===== src/rtl/controlador_minado.sv =====
// Nonce-dispatch controller for a bank of parallel hash cores: hands out nonce
// ranges round by round and latches the first winning core or the round-limit stop.
module controlador_minado #(
    parameter  int NUM_BLOQUES = 4,
    parameter  int ANCHO_NONCE = 32,
    localparam int IW          = (NUM_BLOQUES > 1) ? $clog2(NUM_BLOQUES) : 1
) (
    input  logic                               clk,
    input  logic                               reset_n,
    input  logic                               inicio,
    input  logic [ANCHO_NONCE-1:0]             nonce_base,
    input  logic [31:0]                        limite_rondas,
    input  logic [NUM_BLOQUES-1:0]             terminado_in,
    input  logic [NUM_BLOQUES-1:0]             exito_in,
    output logic [NUM_BLOQUES*ANCHO_NONCE-1:0] nonce_out,
    output logic [NUM_BLOQUES-1:0]             arranque_out,
    output logic [ANCHO_NONCE-1:0]             nonce_ganador,
    output logic [IW-1:0]                      indice_ganador,
    output logic                               encontrado,
    output logic                               agotado,
    output logic                               ocupado,
    output logic [31:0]                        rondas
);

    typedef enum logic [1:0] {REPOSO, LANZA, ESPERA, FIN} estado_t;

    estado_t                                   estado;
    logic [NUM_BLOQUES-1:0][ANCHO_NONCE-1:0]   nonces;
    logic [NUM_BLOQUES-1:0]                    pendiente;
    logic [NUM_BLOQUES-1:0]                    mask_nuevo;
    logic [31:0]                               limite;
    logic [31:0]                               rondas_inc;
    logic [IW-1:0]                             hit_idx;
    logic                                      hay_hit;
    logic                                      ronda_fin;

    assign nonce_out    = nonces;
    assign arranque_out = {NUM_BLOQUES{estado == LANZA}};
    assign ocupado      = (estado == LANZA) || (estado == ESPERA);
    assign mask_nuevo   = pendiente | terminado_in;
    assign ronda_fin    = &mask_nuevo;
    assign rondas_inc   = (rondas == 32'hFFFF_FFFF) ? rondas : rondas + 32'd1;

    // Scan downwards so the lowest reporting core is the one left standing.
    always_comb begin
        hay_hit = 1'b0;
        hit_idx = '0;
        for (int i = NUM_BLOQUES - 1; i >= 0; i--) begin
            if (terminado_in[i] && exito_in[i]) begin
                hay_hit = 1'b1;
                hit_idx = IW'(i);
            end
        end
    end

    always_ff @(posedge clk or negedge reset_n) begin
        if (!reset_n) begin
            estado         <= REPOSO;
            nonces         <= '0;
            pendiente      <= '0;
            limite         <= '0;
            rondas         <= '0;
            nonce_ganador  <= '0;
            indice_ganador <= '0;
            encontrado     <= 1'b0;
            agotado        <= 1'b0;
        end else begin
            case (estado)
                REPOSO: begin
                    if (inicio) begin
                        estado <= LANZA;
                        for (int i = 0; i < NUM_BLOQUES; i++)
                            nonces[i] <= nonce_base + ANCHO_NONCE'(i);
                        limite         <= limite_rondas;
                        rondas         <= '0;
                        pendiente      <= '0;
                        nonce_ganador  <= '0;
                        indice_ganador <= '0;
                        encontrado     <= 1'b0;
                        agotado        <= 1'b0;
                    end
                end
                LANZA: estado <= inicio ? ESPERA : REPOSO;
                ESPERA: begin
                    if (!inicio) begin
                        estado <= REPOSO;
                    end else begin
                        pendiente <= mask_nuevo;
                        if (ronda_fin)
                            rondas <= rondas_inc;
                        // A hit wins over a simultaneous round completion.
                        if (hay_hit) begin
                            estado         <= FIN;
                            nonce_ganador  <= nonces[hit_idx];
                            indice_ganador <= hit_idx;
                            encontrado     <= 1'b1;
                        end else if (ronda_fin) begin
                            if (limite != 32'd0 && rondas_inc == limite) begin
                                estado  <= FIN;
                                agotado <= 1'b1;
                            end else begin
                                estado    <= LANZA;
                                pendiente <= '0;
                                for (int i = 0; i < NUM_BLOQUES; i++)
                                    nonces[i] <= nonces[i] + ANCHO_NONCE'(NUM_BLOQUES);
                            end
                        end
                    end
                end
                FIN: if (!inicio) estado <= REPOSO;
                default: estado <= REPOSO;
            endcase
        end
    end

endmodule


===== config.mk =====
export PLATFORM = ihp-sg13g2
export DESIGN_NAME = controlador_minado
export DESIGN_NICKNAME = d
export VERILOG_FILES = /design/src/rtl/controlador_minado.sv
export SDC_FILE = /design/constraint.sdc
export NUM_CORES = 1
export LEC_CHECK = 0
export BUFFER_PORTS_ARGS = -buffer_cell sg13g2_buf_2
export CAP_MARGIN = 5
export CORE_ASPECT_RATIO = 0.9
export CORE_MARGIN = 25
export CORE_UTILIZATION = 25
export CTS_CLUSTER_DIAMETER = 120
export DETAILED_ROUTE_END_ITERATION = 10
export GPL_TIMING_DRIVEN = 0
export PLACE_DENSITY_LB_ADDON = 0.25
export SKIP_CTS_REPAIR_TIMING = 1
export SLEW_MARGIN = 25
export SYNTH_ARGS = -nofsm -noshare
export SYNTH_HDL_FRONTEND = slang
export SYNTH_SLANG_ARGS = --single-unit

===== constraint.sdc =====
create_clock -name clk -period 3.38 [get_ports clk]
set_clock_uncertainty 0.2 [all_clocks]
set_input_delay 0.676 -clock clk [delete_from_list [all_inputs] [get_ports clk]]
set_output_delay 0.676 -clock clk [all_outputs]
set_load 0.01 [all_outputs]

After elaboration in Yosys (flattened, before gate mapping). Index checks and enable logic that the tools add are counted.

Bits in registers: 234. Output and inout port bits: 201. Bits of input ports: 75. Logic and storage cells: 104.

Bitwise operators: 1. Mux-type cells: 51. Order comparisons: 1. Reduce and logical (&&, ||, !) cells: 17. Eq/ne operators: 14. $add $sub $neg: 8.

Operators with widths (number): 128-bit two-way mux (5); 128-bit one-hot mux with 2 select lines (1); 32-bit two-way mux (7); 32-bit by 3-bit adder with 32-bit output, second input constant (4); 32-bit one-hot mux with 2 select lines (2); 32-bit by 1-bit adder with 32-bit output, second input constant (2); 32-bit by 2-bit adder with 32-bit output, second input constant (2); 32-bit binary-select mux with 2-bit select (1); 32-bit equality test (1); 32-bit equality test, second input constant (1); 32-bit nonzero test (1); 2-bit two-way mux (14); 4-bit two-way mux (5); 2-bit inequality test, second input constant (7); 4-bit AND reduction (3); 6-bit AND reduction (2); 1-bit two-way mux (11); 2-bit one-hot mux with 4 select lines (1); 4-bit one-hot mux with 2 select lines (1); 3-bit AND reduction (2); 1-bit logical AND (5); 2-bit equality test, second input constant (2); 4-bit inequality test, second input constant (1); 4-bit OR (1); other kinds (9) (10).

Logic depth before layout (Yosys ltp). Gate-level depths: netlist of the first run.

Word-level depth: 10. Gate-level depth with buffers: 18. Depth with buffers taken out: 10.

Least setup slack after synthesis of the first run. No wires, ideal clock.

Kind: reg2reg. Start: register rondas[3]. End: register nonces, in the netlist nonce_out[27]. Arrival: 2233 ps. Setup slack: 808 ps. Clock period less this slack: 2572 ps. Library setup time: 139 ps. Data required time: 3041 ps. Path buffers: 8. Cell stages (with the launch flop): 19. Cell sequence: dfrbpq_1 > buf_8 > nand4_1 > buf_4 > or4_1 > buf_4 > nor3_2 > buf_4 > and4_1 > buf_4 > a22oi_1 > nor4_2 > and4_1 > buf_2 > a21oi_1 > buf_2 > buf_4 > a221oi_1 > a221oi_1.

Longest elaborated chain between the ends: 6. Elaborated cells on any way between the ends: 7. Classes of those cells: 1 x add/sub; 3 x eq/ne; 1 x mux; 2 x reduce/logical.

Ends and longest elaborated chain: from (decl) (line 22) `output logic [31:0] rondas`; from (signal assigned) (line 90) `rondas <= rondas_inc;`; 32-bit by 1-bit adder with 32-bit output / 32-bit equality test (equally long branches) (line 42) `assign rondas_inc = (rondas == 32'hFFFF_FFFF) ? rondas : rondas + 32'd1;`; 32-bit two-way mux (*) (line 42); 32-bit equality test (*) (line 98) `if (limite != 32'd0 && rondas_inc == limite) begin`; 1-bit logical AND (*) (line 98); 2-bit inequality test (no line) (*); 6-bit AND reduction (no line) (*); to (signal, indexed assignment) (line 73) `nonces[i] <= nonce_base + ANCHO_NONCE'(i);`; to (signal, indexed assignment) (line 105) `nonces[i] <= nonces[i] + ANCHO_NONCE'(NUM_BLOQUES);`; to (decl) (line 28) `logic [NUM_BLOQUES-1:0][ANCHO_NONCE-1:0] nonces;`.

Mark *: on every way between the ends. The rest lies on a longest branch, timed or not. A chain may end at the register's enable or synchronous reset.

Final worst setup path of the first run.
Start: register rondas[9]. End: register nonces, in the netlist nonce_out[40].

The elaborated chain is that of the path after synthesis.

==> impl_results.md, run 1 <==
- Post-Syn Instances: 2406
- CTS clk-pin slew, worst paths: 0.03 ns
- Initial antenna violation count: 2
- Nets@finish: 2979
- Synth Register Bits: 232
- First-pass GRT wire length: 201500 um
- Post-synth top area cell: dfrbpq_1
- Critical path required time: 3.28 ns
- Die area: 169900 um^2
- Outcome: finished, final reports clean
- Netlist cell types: 35
- HPWL after detailed placement: 125000 um
- Max clock buf depth: 3
- Max Cap Violations: 0
- Register area: 11370 um^2
- Pre-CTS setup slack: -0.7990 ns
- Vias in the first global route: 20770
- H-tree levels: 3
- Final Max Tran Viols: 0
- N_taps: 0
- Worst EP arrival: 3.19 ns
- CP dominant cell by count: buf_8
- Fraction of layout cells with a size suffix above 1: 0.1523
- Clk Tree Root Cell: buf_16
- Post-layout min period: 3.290 ns
- Setup crit start kind: flop
- CTS tree: done
- Largest net degree at the start of global routing: 9
- Max-fanout violation count: 0
- IO Pins: 276
- Synth area leaders: dfrbpq_1, buf_1, o21ai_1, nor2_1, nand2_1
- WL Metal4: 13950 um
- Crit share post-route: 0.9732
- Hold Crit Class: reg2reg
- Syn Nets: 2481
- Core ar.: 129700 um^2
- Count leader, synth: buf_1
- Post-synthesis sequential area ratio: 0.3467
- Setup crit end kind: flop
- Fmax achieved: 304.0 MHz
- Vias/cell: 7.462
- Critical path's slowest cell: a221oi_1
- Dpl cell area: 36360 um^2
- PD cells: 290.4 nW/um^2
- Max FO, Critical Path: 8
- Gr ovfl total: 0
- DR iter-0 viols: 2365
- Layout area overhead: 19.14%
- TritonCTS Buffers: 41
- Synth Warn #: 1
- DRT antenna net count: 0
- Mapped Area: 32780 um^2
- Clk sinks: 232
- Starting Density: 0.2528
- Fillers: 8957
- Crit path buf inv count: 12
- Die X: 431.7 um
- Die Y: 393.5 um
- Main synth FF type: dfrbpq_1
- Final setup viols: 0
- Placer Congestion: 0.5576
- Fin area: 39060 um^2
- Final WS setup: 0.09048 ns
- Routed Metal2 length: 64260 um
- Number of port buffers: 244
- Drc violations: 0
- Highest cell delay on the worst timing path: 0.23 ns
- Via count: 21720
- Clk Latency, worst-skew pair: 0.29 ns
- Hold Vio Cnt, Final: 0
- Pre-antenna DRT Iters: 5
- Critical path cell sequence: buf_8 > buf_4 > nand4_1 > buf_4 > buf_4 > nor4_2 > buf_8 > buf_8 > buf_8 > buf_8 > a21oi_1 > o21ai_1 > nand3_1 > a221oi_1 > nand4_1 > buf_4 > o21ai_1 > buf_2 > buf_8 > buf_8 > o21ai_1 > a221oi_1
- Final setup TNS: 0 ns
- Mapped Avg Cell Area: 13.63 um^2
- Multi-input gate area: 17630 um^2
- Worst vdd ir: 4513 uV
- Worst slew margin: 0.7450
- R2R setup slack: 0.09 ns
- Gr usage total: 0.1130
- Crit Path Category: reg2reg
- Synth top cells by count: buf_1, dfrbpq_1, nor2_1
- Top-area cell type share of the netlist area: 0.3467
- Core Rows: 90
- Total Routed Length: 153000 um
- WL per Instance: 52.56 um
- Static leakage: 5812 nW
- Slew @ Worst Pin: 0.6395 ns
- Largest delay share family, worst path: buffers and inverters
- Metal3 routed WL: 72520 um
-- registers in the layout, indices dropped and copies added (netlist names) --
name            cells
encontrado          1
nonce_out         126
limite             32
rondas             32
estado              2
pendiente           4
nonce_ganador      32
agotado             1
indice_ganador      2
-- cells by family (layout without fill, tap and decap cells) --
family / count (synthesis) / count (layout) / synth area share
xor gates and xnor gates: 77 / 77 / 0.03410
muxes: 65 / 65 / 0.05486
buffers and inverters: 505 / 1008 / 0.1180
and+or+nand+nor: 969 / 969 / 0.2690
other: 0 / 1 / 0
DFF: 232 / 232 / 0.3467
AOI/OAI and AO/OA: 558 / 558 / 0.1773
-- layer usage --
metal   vias up  track usage  part of all wire
Metal5        -     0.002846             0.015
Metal4      174      0.01238             0.091
Metal3     1385       0.1981              0.47
Metal2    10570       0.2431              0.42
Metal1     9586            -                 -
-- through the flow --
stage / hold WS, ns / utilization / power (W) / cells
floorplan: 0.06170 / - / 0.006632 / 2406
global placement: 0.07245 / 0.2699 / 0.008339 / 2650
CTS: 0.08185 / 0.2958 / 0.01126 / 2886
detailed placement: 0.07466 / 0.2804 / 0.008409 / 2838
global route: 0.1013 / 0.3012 / 0.01176 / 2909
finish: 0.08013 / 0.3012 / 0.01134 / 2910
-- tightest hold or removal path: stages (launching register included) --
cell      delay, ns
dfrbpq_1       0.17
a21oi_1        0.04
nor2_1         0.03
-- cell type report --
class	count	area share
plain buffers	381	0.08413
repair buffers	455	0.1049
multi-input cells	1669	0.4515
flip-flops and latches	232	0.2910
diodes	1	0.0001394
clock buffers	43	0.04994
inverters	124	0.01728
clock inverters	5	0.001068
-- worst paths after layout --
kind                       depth (start not counted)             to          from
setup / recovery                                  22  nonce_out[40]     rondas[9]
setup reg to reg                                  22  nonce_out[40]     rondas[9]
min in group asynchronous                          3     rondas[27]       reset_n
hold / removal                                     2   pendiente[1]  pendiente[1]
max in group asynchronous                          6  nonce_out[84]       reset_n
hold reg to reg                                    2   pendiente[1]  pendiente[1]
-- layout by cell type, fill, tap and decap left out, drive strengths merged, types with 12 or more instances in the layout --
cell type,instances
buf,879
dfrbpq,232
nor2,220
o21ai,203
nand2,201
a21oi,130
inv,129
nand3,116
a22oi,106
nand4,86
and2,69
a221oi,69
nor3,62
a21o,50
nor4,49
xnor2,44
nand2b,34
and3,34
mux2,34
xor2,33
and4,32
mux4,31
nor2b,20
or2,18
or4,12
-- report_power, final --
part | switching [W] | internal, W
logic | 0.00220 | 0.00123
clock network | 0.00100 | 0.00186
registers | 0.000396 | 0.00465
total | 0.00360 | 0.00774
Power figures use the tool's default switching activity.
==> inputs of run 2 (changes only) <==
--- a/config.mk
+++ b/config.mk
@@ -10,6 +10,7 @@
 export CORE_ASPECT_RATIO = 0.9
 export CORE_MARGIN = 25
 export CORE_UTILIZATION = 25
+export CTS_BUF_LIST = sg13g2_buf_4 sg13g2_buf_8
 export CTS_CLUSTER_DIAMETER = 120
 export DETAILED_ROUTE_END_ITERATION = 10
 export GPL_TIMING_DRIVEN = 0
==> constraint.sdc (replaced) <==
create_clock -name clk -period 4.1 [get_ports clk]
set_clock_uncertainty 0.2 [all_clocks]
set_input_delay 0.82 -clock clk [delete_from_list [all_inputs] [get_ports clk]]
set_output_delay 0.82 -clock clk [all_outputs]
set_load 0.01 [all_outputs]
==> run 2 against run 1 <==
Net effect: count of clock-buffer cells in the layout is 2 lower; sequential share of layout area up 1.2 points; maximum frequency down 16%; critical endpoint is now nonce_out[79]; largest power group unchanged; highest routed layer unchanged; sequential power fell by 18%.
==> impl_results.md, run 2 (same netlist as run 1, synthesis figures left out) <==
- Gr ovfl total: 0
- Max FO, Critical Path: 8
- Static leakage: 5867 nW
- Final setup TNS: 0 ns
- Die X: 431.7 um
- H-tree levels: 3
- Ant. Diodes: 0
- CTS clk-pin slew, worst paths: 0.04 ns
- Fmax achieved: 255.8 MHz
- Nets@finish: 2960
- Max-fanout violation count: 0
- Max clock buf depth: 3
- Drc violations: 0
- Placer Congestion: 0.5576
- Hold Crit Class: reg2reg
- Post-layout min period: 3.909 ns
- DR iter-0 viols: 2336
- Gr usage total: 0.1130
- Outcome: finished, final reports clean
- CTS tree: done
- Final Max Tran Viols: 0
- DRT antenna net count: 0
- Worst EP arrival: 3.84 ns
- Unrepaired setup endpoints after global routing: no
- Crit Path Category: reg2reg
- Commonest cells after routing, fill and taps aside: buf_1, buf_2, dfrbpq_1
- Layout area overhead: 14.33%
- N_taps: 0
- Clk Tree Root Cell: buf_8
- Final setup viols: 0
- Fillers: 9068
- WL per Instance: 52.79 um
- Largest register FFs: 126
- Reg2reg path depth: 22
- Core ar.: 129700 um^2
- Via count: 21640
- First-pass GRT wire length: 201500 um
- Critical path required time: 4.03 ns
- Hold path depth: 2
- Worst slew margin: 0.7701
- Clk Latency, worst-skew pair: 0.33 ns
- HPWL after detailed placement: 125000 um
- Pre-antenna DRT Iters: 5
- Number of port buffers: 244
- TritonCTS Buffers: 41
- Hold Vio Cnt, Final: 0
- Slew @ Worst Pin: 0.5765 ns
- Crit share post-route: 0.9535
- Die Y: 393.5 um
- Clk sinks: 232
- Max Cap Violations: 0
- Setup crit start kind: flop
- Setup crit end kind: flop
- PD cells: 224.3 nW/um^2
- Final core occ: 0.2891
- Core Rows: 90
- IO Pins: 276
- Vias in the first global route: 20800
- Largest net degree at the start of global routing: 9
- Initial antenna violation count: 2
- Worst vdd ir: 3875 uV
- Die area: 169900 um^2
- Starting Density: 0.2528
- Vias/cell: 7.487
- Most common cell after layout, fill and taps aside: buf_1
- Total Routed Length: 152600 um
- Fraction of layout cells with a size suffix above 1: 0.1412
## run 2: changes by cell type in the layout (fill, tap and decap cells not counted), moves of 2 or more
cell    previous run  this run
nor4_1            35        39
nor2_1           216       218
nor2_2             4         2
buf_1            468       474
buf_8             30        52
buf_2            299       310
buf_4             39        22
nor4_2            14        10
buf_16            43         0
## run 2: per-stage QoR
step | power [W] | std cells | instance area (um^2) | hold slack, ns | setup WS, ns
after floorplan | 0.005468 | 2406 | 32780 | 0.06170 | 1.409
after global placement | 0.006874 | 2650 | 35000 | 0.07245 | -0.4522
after detailed placement | 0.006932 | 2838 | 36360 | 0.07466 | -0.1412
after CTS | 0.008376 | 2886 | 37400 | 0.08453 | -0.1190
after global routing | 0.008760 | 2890 | 37480 | 0.1040 | 0.02246
final | 0.008408 | 2890 | 37480 | 0.08310 | 0.1908
## run 2: layout make-up
| class | instances | area [um^2] | share of cell area |
|---|---|---|---|
| repair buffers | 436 | 3638 | 0.09706 |
| inverters | 124 | 675.0 | 0.01801 |
| multi-input cells | 1669 | 17570 | 0.4688 |
| clock inverters | 7 | 70.76 | 0.001888 |
| flip-flops and latches | 232 | 11370 | 0.3032 |
| plain buffers | 381 | 3193 | 0.08520 |
| clock buffers | 41 | 967.1 | 0.02580 |
## run 2: routing by layer
metal,track usage,up-vias,wire [um]
Metal1,-,9542,-
Metal2,0.2416,10590,63910
Metal3,0.1975,1372,72660
Metal4,0.01363,129,13710
Metal5,0.003627,-,2277
## run 2: worst paths after layout
check / start / end / slack [ns]
worst max-delay path: rondas[9] / nonce_out[79] / 0.19
worst min-delay path: pendiente[1] / pendiente[1] / 0.08
worst max register to register: rondas[9] / nonce_out[79] / 0.19
worst min register to register: pendiente[1] / pendiente[1] / 0.08
max in group asynchronous: reset_n / nonce_out[84] / 1.93
min in group asynchronous: reset_n / nonce_out[66] / 0.95
## run 2: critical path, cell delays in order (launching register included)
cell      delay [ns]
dfrbpq_1        0.20
buf_8           0.08
buf_1           0.16
nand4_1         0.15
buf_4           0.10
buf_1           0.15
or4_1           0.20
buf_4           0.11
buf_8           0.08
buf_1           0.18
nor2_1          0.17
xnor2_1         0.17
or4_1           0.13
nand3_1         0.21
and4_1          0.16
buf_2           0.15
nand2_2         0.07
buf_4           0.12
buf_2           0.19
buf_4           0.17
buf_2           0.20
nand3_1         0.12
a221oi_1        0.24
## run 2: report_power, final
part	switching (W)	internal [W]
registers	0.000328	0.00382
logic	0.00180	0.000998
clock network	0.000700	0.000754
==> inputs of run 3 (changes only) <==
==> constraint.sdc (replaced) <==
create_clock -name clk -period 3.9 [get_ports clk]
set_clock_uncertainty 0.2 [all_clocks]
set_input_delay 0.78 -clock clk [delete_from_list [all_inputs] [get_ports clk]]
set_output_delay 0.78 -clock clk [all_outputs]
set_load 0.01 [all_outputs]
==> run 3 against run 2 <==
Net effect: critical path depth down 6; highest routed layer unchanged; non-clock buffer count up 5; critical path type is now in2reg; critical endpoint is now nonce_out[51]; core utilization up 0.070 points; sequential power up 5.1%; wire length about the same; design area up 0.24%; combinational power up 5%; via count down 0.36%; first-iteration DRC count up 0.30%; register-to-register slack worse by 0.04 ns; hold slack worse by 0.00089 ns; sequential share of layout area down 0.073 points.
==> impl_results.md, run 3 (same netlist as run 1, synthesis figures left out) <==
- Post-route non-filler standard cell count: 2895
- DRT antenna net count: 0
- Nets@finish: 2965
- Hold Vio Cnt, Final: 0
- Critical path cell sequence: buf_2 > nor2_1 > nor4_2 > inv_1 > a21oi_1 > buf_1 > buf_1 > nand2b_1 > buf_1 > buf_2 > buf_1 > buf_1 > buf_1 > buf_1 > buf_1 > a221oi_1
- Final core occ: 0.2898
- Routed Metal2 length: 63380 um
- Clk Tree Root Cell: buf_8
- Worst EP arrival: 3.75 ns
- Fin area: 37570 um^2
- N_taps: 0
- Clk Latency, worst-skew pair: 0.33 ns
- Max-fanout violation count: 0
- Crit path from: terminado_in[3]
- Pre-antenna DRT Iters: 5
- Critical path required time: 3.85 ns
- CTS tree: done
- Crit share post-route: 0.9737
- Drc violations: 0
- Hold Crit Class: reg2reg
- WL per Instance: 52.68 um
- H-tree levels: 3
- Dpl cell area: 36360 um^2
- Worst vdd ir: 4062 uV
- Setup crit end kind: flop
- Most common cell after layout, fill and taps aside: buf_1
- Core Rows: 90
- DR iter-0 viols: 2343
- Clk sinks: 232
- Final Max Tran Viols: 0
- Post-layout min period: 3.797 ns
- Max Cap Violations: 0
- Die Y: 393.5 um
- TritonCTS Buffers: 41
- WL Metal4: 14290 um
- Die X: 431.7 um
- Largest net degree at the start of global routing: 9
- Max clock buf depth: 3
- Fmax achieved: 263.3 MHz
- Starting Density: 0.2528
- Unrepaired setup endpoints after global routing: no
- CTS clk-pin slew, worst paths: 0.04 ns
- Outcome: finished, final reports clean
- Die area: 169900 um^2
- Max FO, Critical Path: 8
- Gr ovfl total: 0
- Number of port buffers: 244
- Initial antenna violation count: 2
- IO Pins: 276
- HPWL after detailed placement: 125000 um
- Largest register FFs: 126
- Gr usage total: 0.1130
- PD cells: 235.6 nW/um^2
- Final setup viols: 0
- CP dominant cell by count: buf_1
- Fraction of layout cells with a size suffix above 1: 0.1444
- Reg-to-Reg Start: rondas[9]
- Slew @ Worst Pin: 0.6649 ns
- Critical path's slowest cell: buf_1
- Ant. Diodes: 0
- Layout area overhead: 14.61%
- First-pass GRT wire length: 201500 um
- Static leakage: 5863 nW
- Setup crit start kind: primary input
- Dpl cells: 2838
- Crit Path Category: in2reg
- Metal3 routed WL: 72790 um
- Total Routed Length: 152500 um
- Placer Congestion: 0.5576
- Worst slew margin: 0.7348
- Vias/cell: 7.447
- Via count: 21560
- Highest cell delay on the worst timing path: 0.32 ns
- Total Power: 0.008852 W
- Vias in the first global route: 20800
- Commonest cells after routing, fill and taps aside: buf_1, buf_2, dfrbpq_1
- Final setup TNS: 0 ns
- HP Start: pendiente[1]
- Core ar.: 129700 um^2
[run 3: cell count changes in the layout (fill, tap and decap cells not counted), sizes merged]
cell and delta:
buf +5
[run 3: metrics by stage]
stage | hold slack [ns] | setup slack, ns
floorplan | 0.06170 | 1.249
global placement | 0.07245 | -0.6122
detailed placement | 0.07466 | -0.3012
CTS | 0.08453 | -0.3190
global route | 0.1040 | 0.002171
finish | 0.08221 | 0.1027
[run 3: worst paths after layout]
kind                                        to  slack [ns]  cells past startpoint
worst max-delay path             nonce_out[51]        0.10                     16
max in group asynchronous        nonce_out[84]        1.74                      6
worst min-delay path              pendiente[1]        0.08                      2
worst min register to register    pendiente[1]        0.08                      2
min in group asynchronous        nonce_out[66]        0.94                      3
worst max register to register  nonce_out[105]        0.15                     22
[run 3: power by group]
part	switching, W	total, W	internal (W)
clock network	0.000740	0.00154	0.000793
registers	0.000344	0.00436	0.00402
logic	0.00189	0.00295	0.00106
total	0.00298	0.00885	0.00587
[run 3: area by class of cell]
class | instances | area [um^2]
flip-flops and latches | 232 | 11370
repair buffers | 441 | 3698
clock buffers | 41 | 967.1
multi-input cells | 1669 | 17600
plain buffers | 381 | 3199
inverters | 124 | 675.0
clock inverters | 7 | 70.76
fillers | 9066 | 92090
[run 3: layer usage]
metal,GRT usage,part of all wire,vias up
Metal1,-,-,9555
Metal2,0.2416,0.42,10480
Metal3,0.1975,0.48,1409
Metal4,0.01363,0.094,113
Metal5,0.003627,0.013,-
[run 3: worst max-delay path, delay by kind of cell]
family	cells	cell delay (ns)
AO/OA/AOI/OAI	2	0.35
AND/OR/NAND/NOR	3	0.39
buffers and inverters	11	2.21
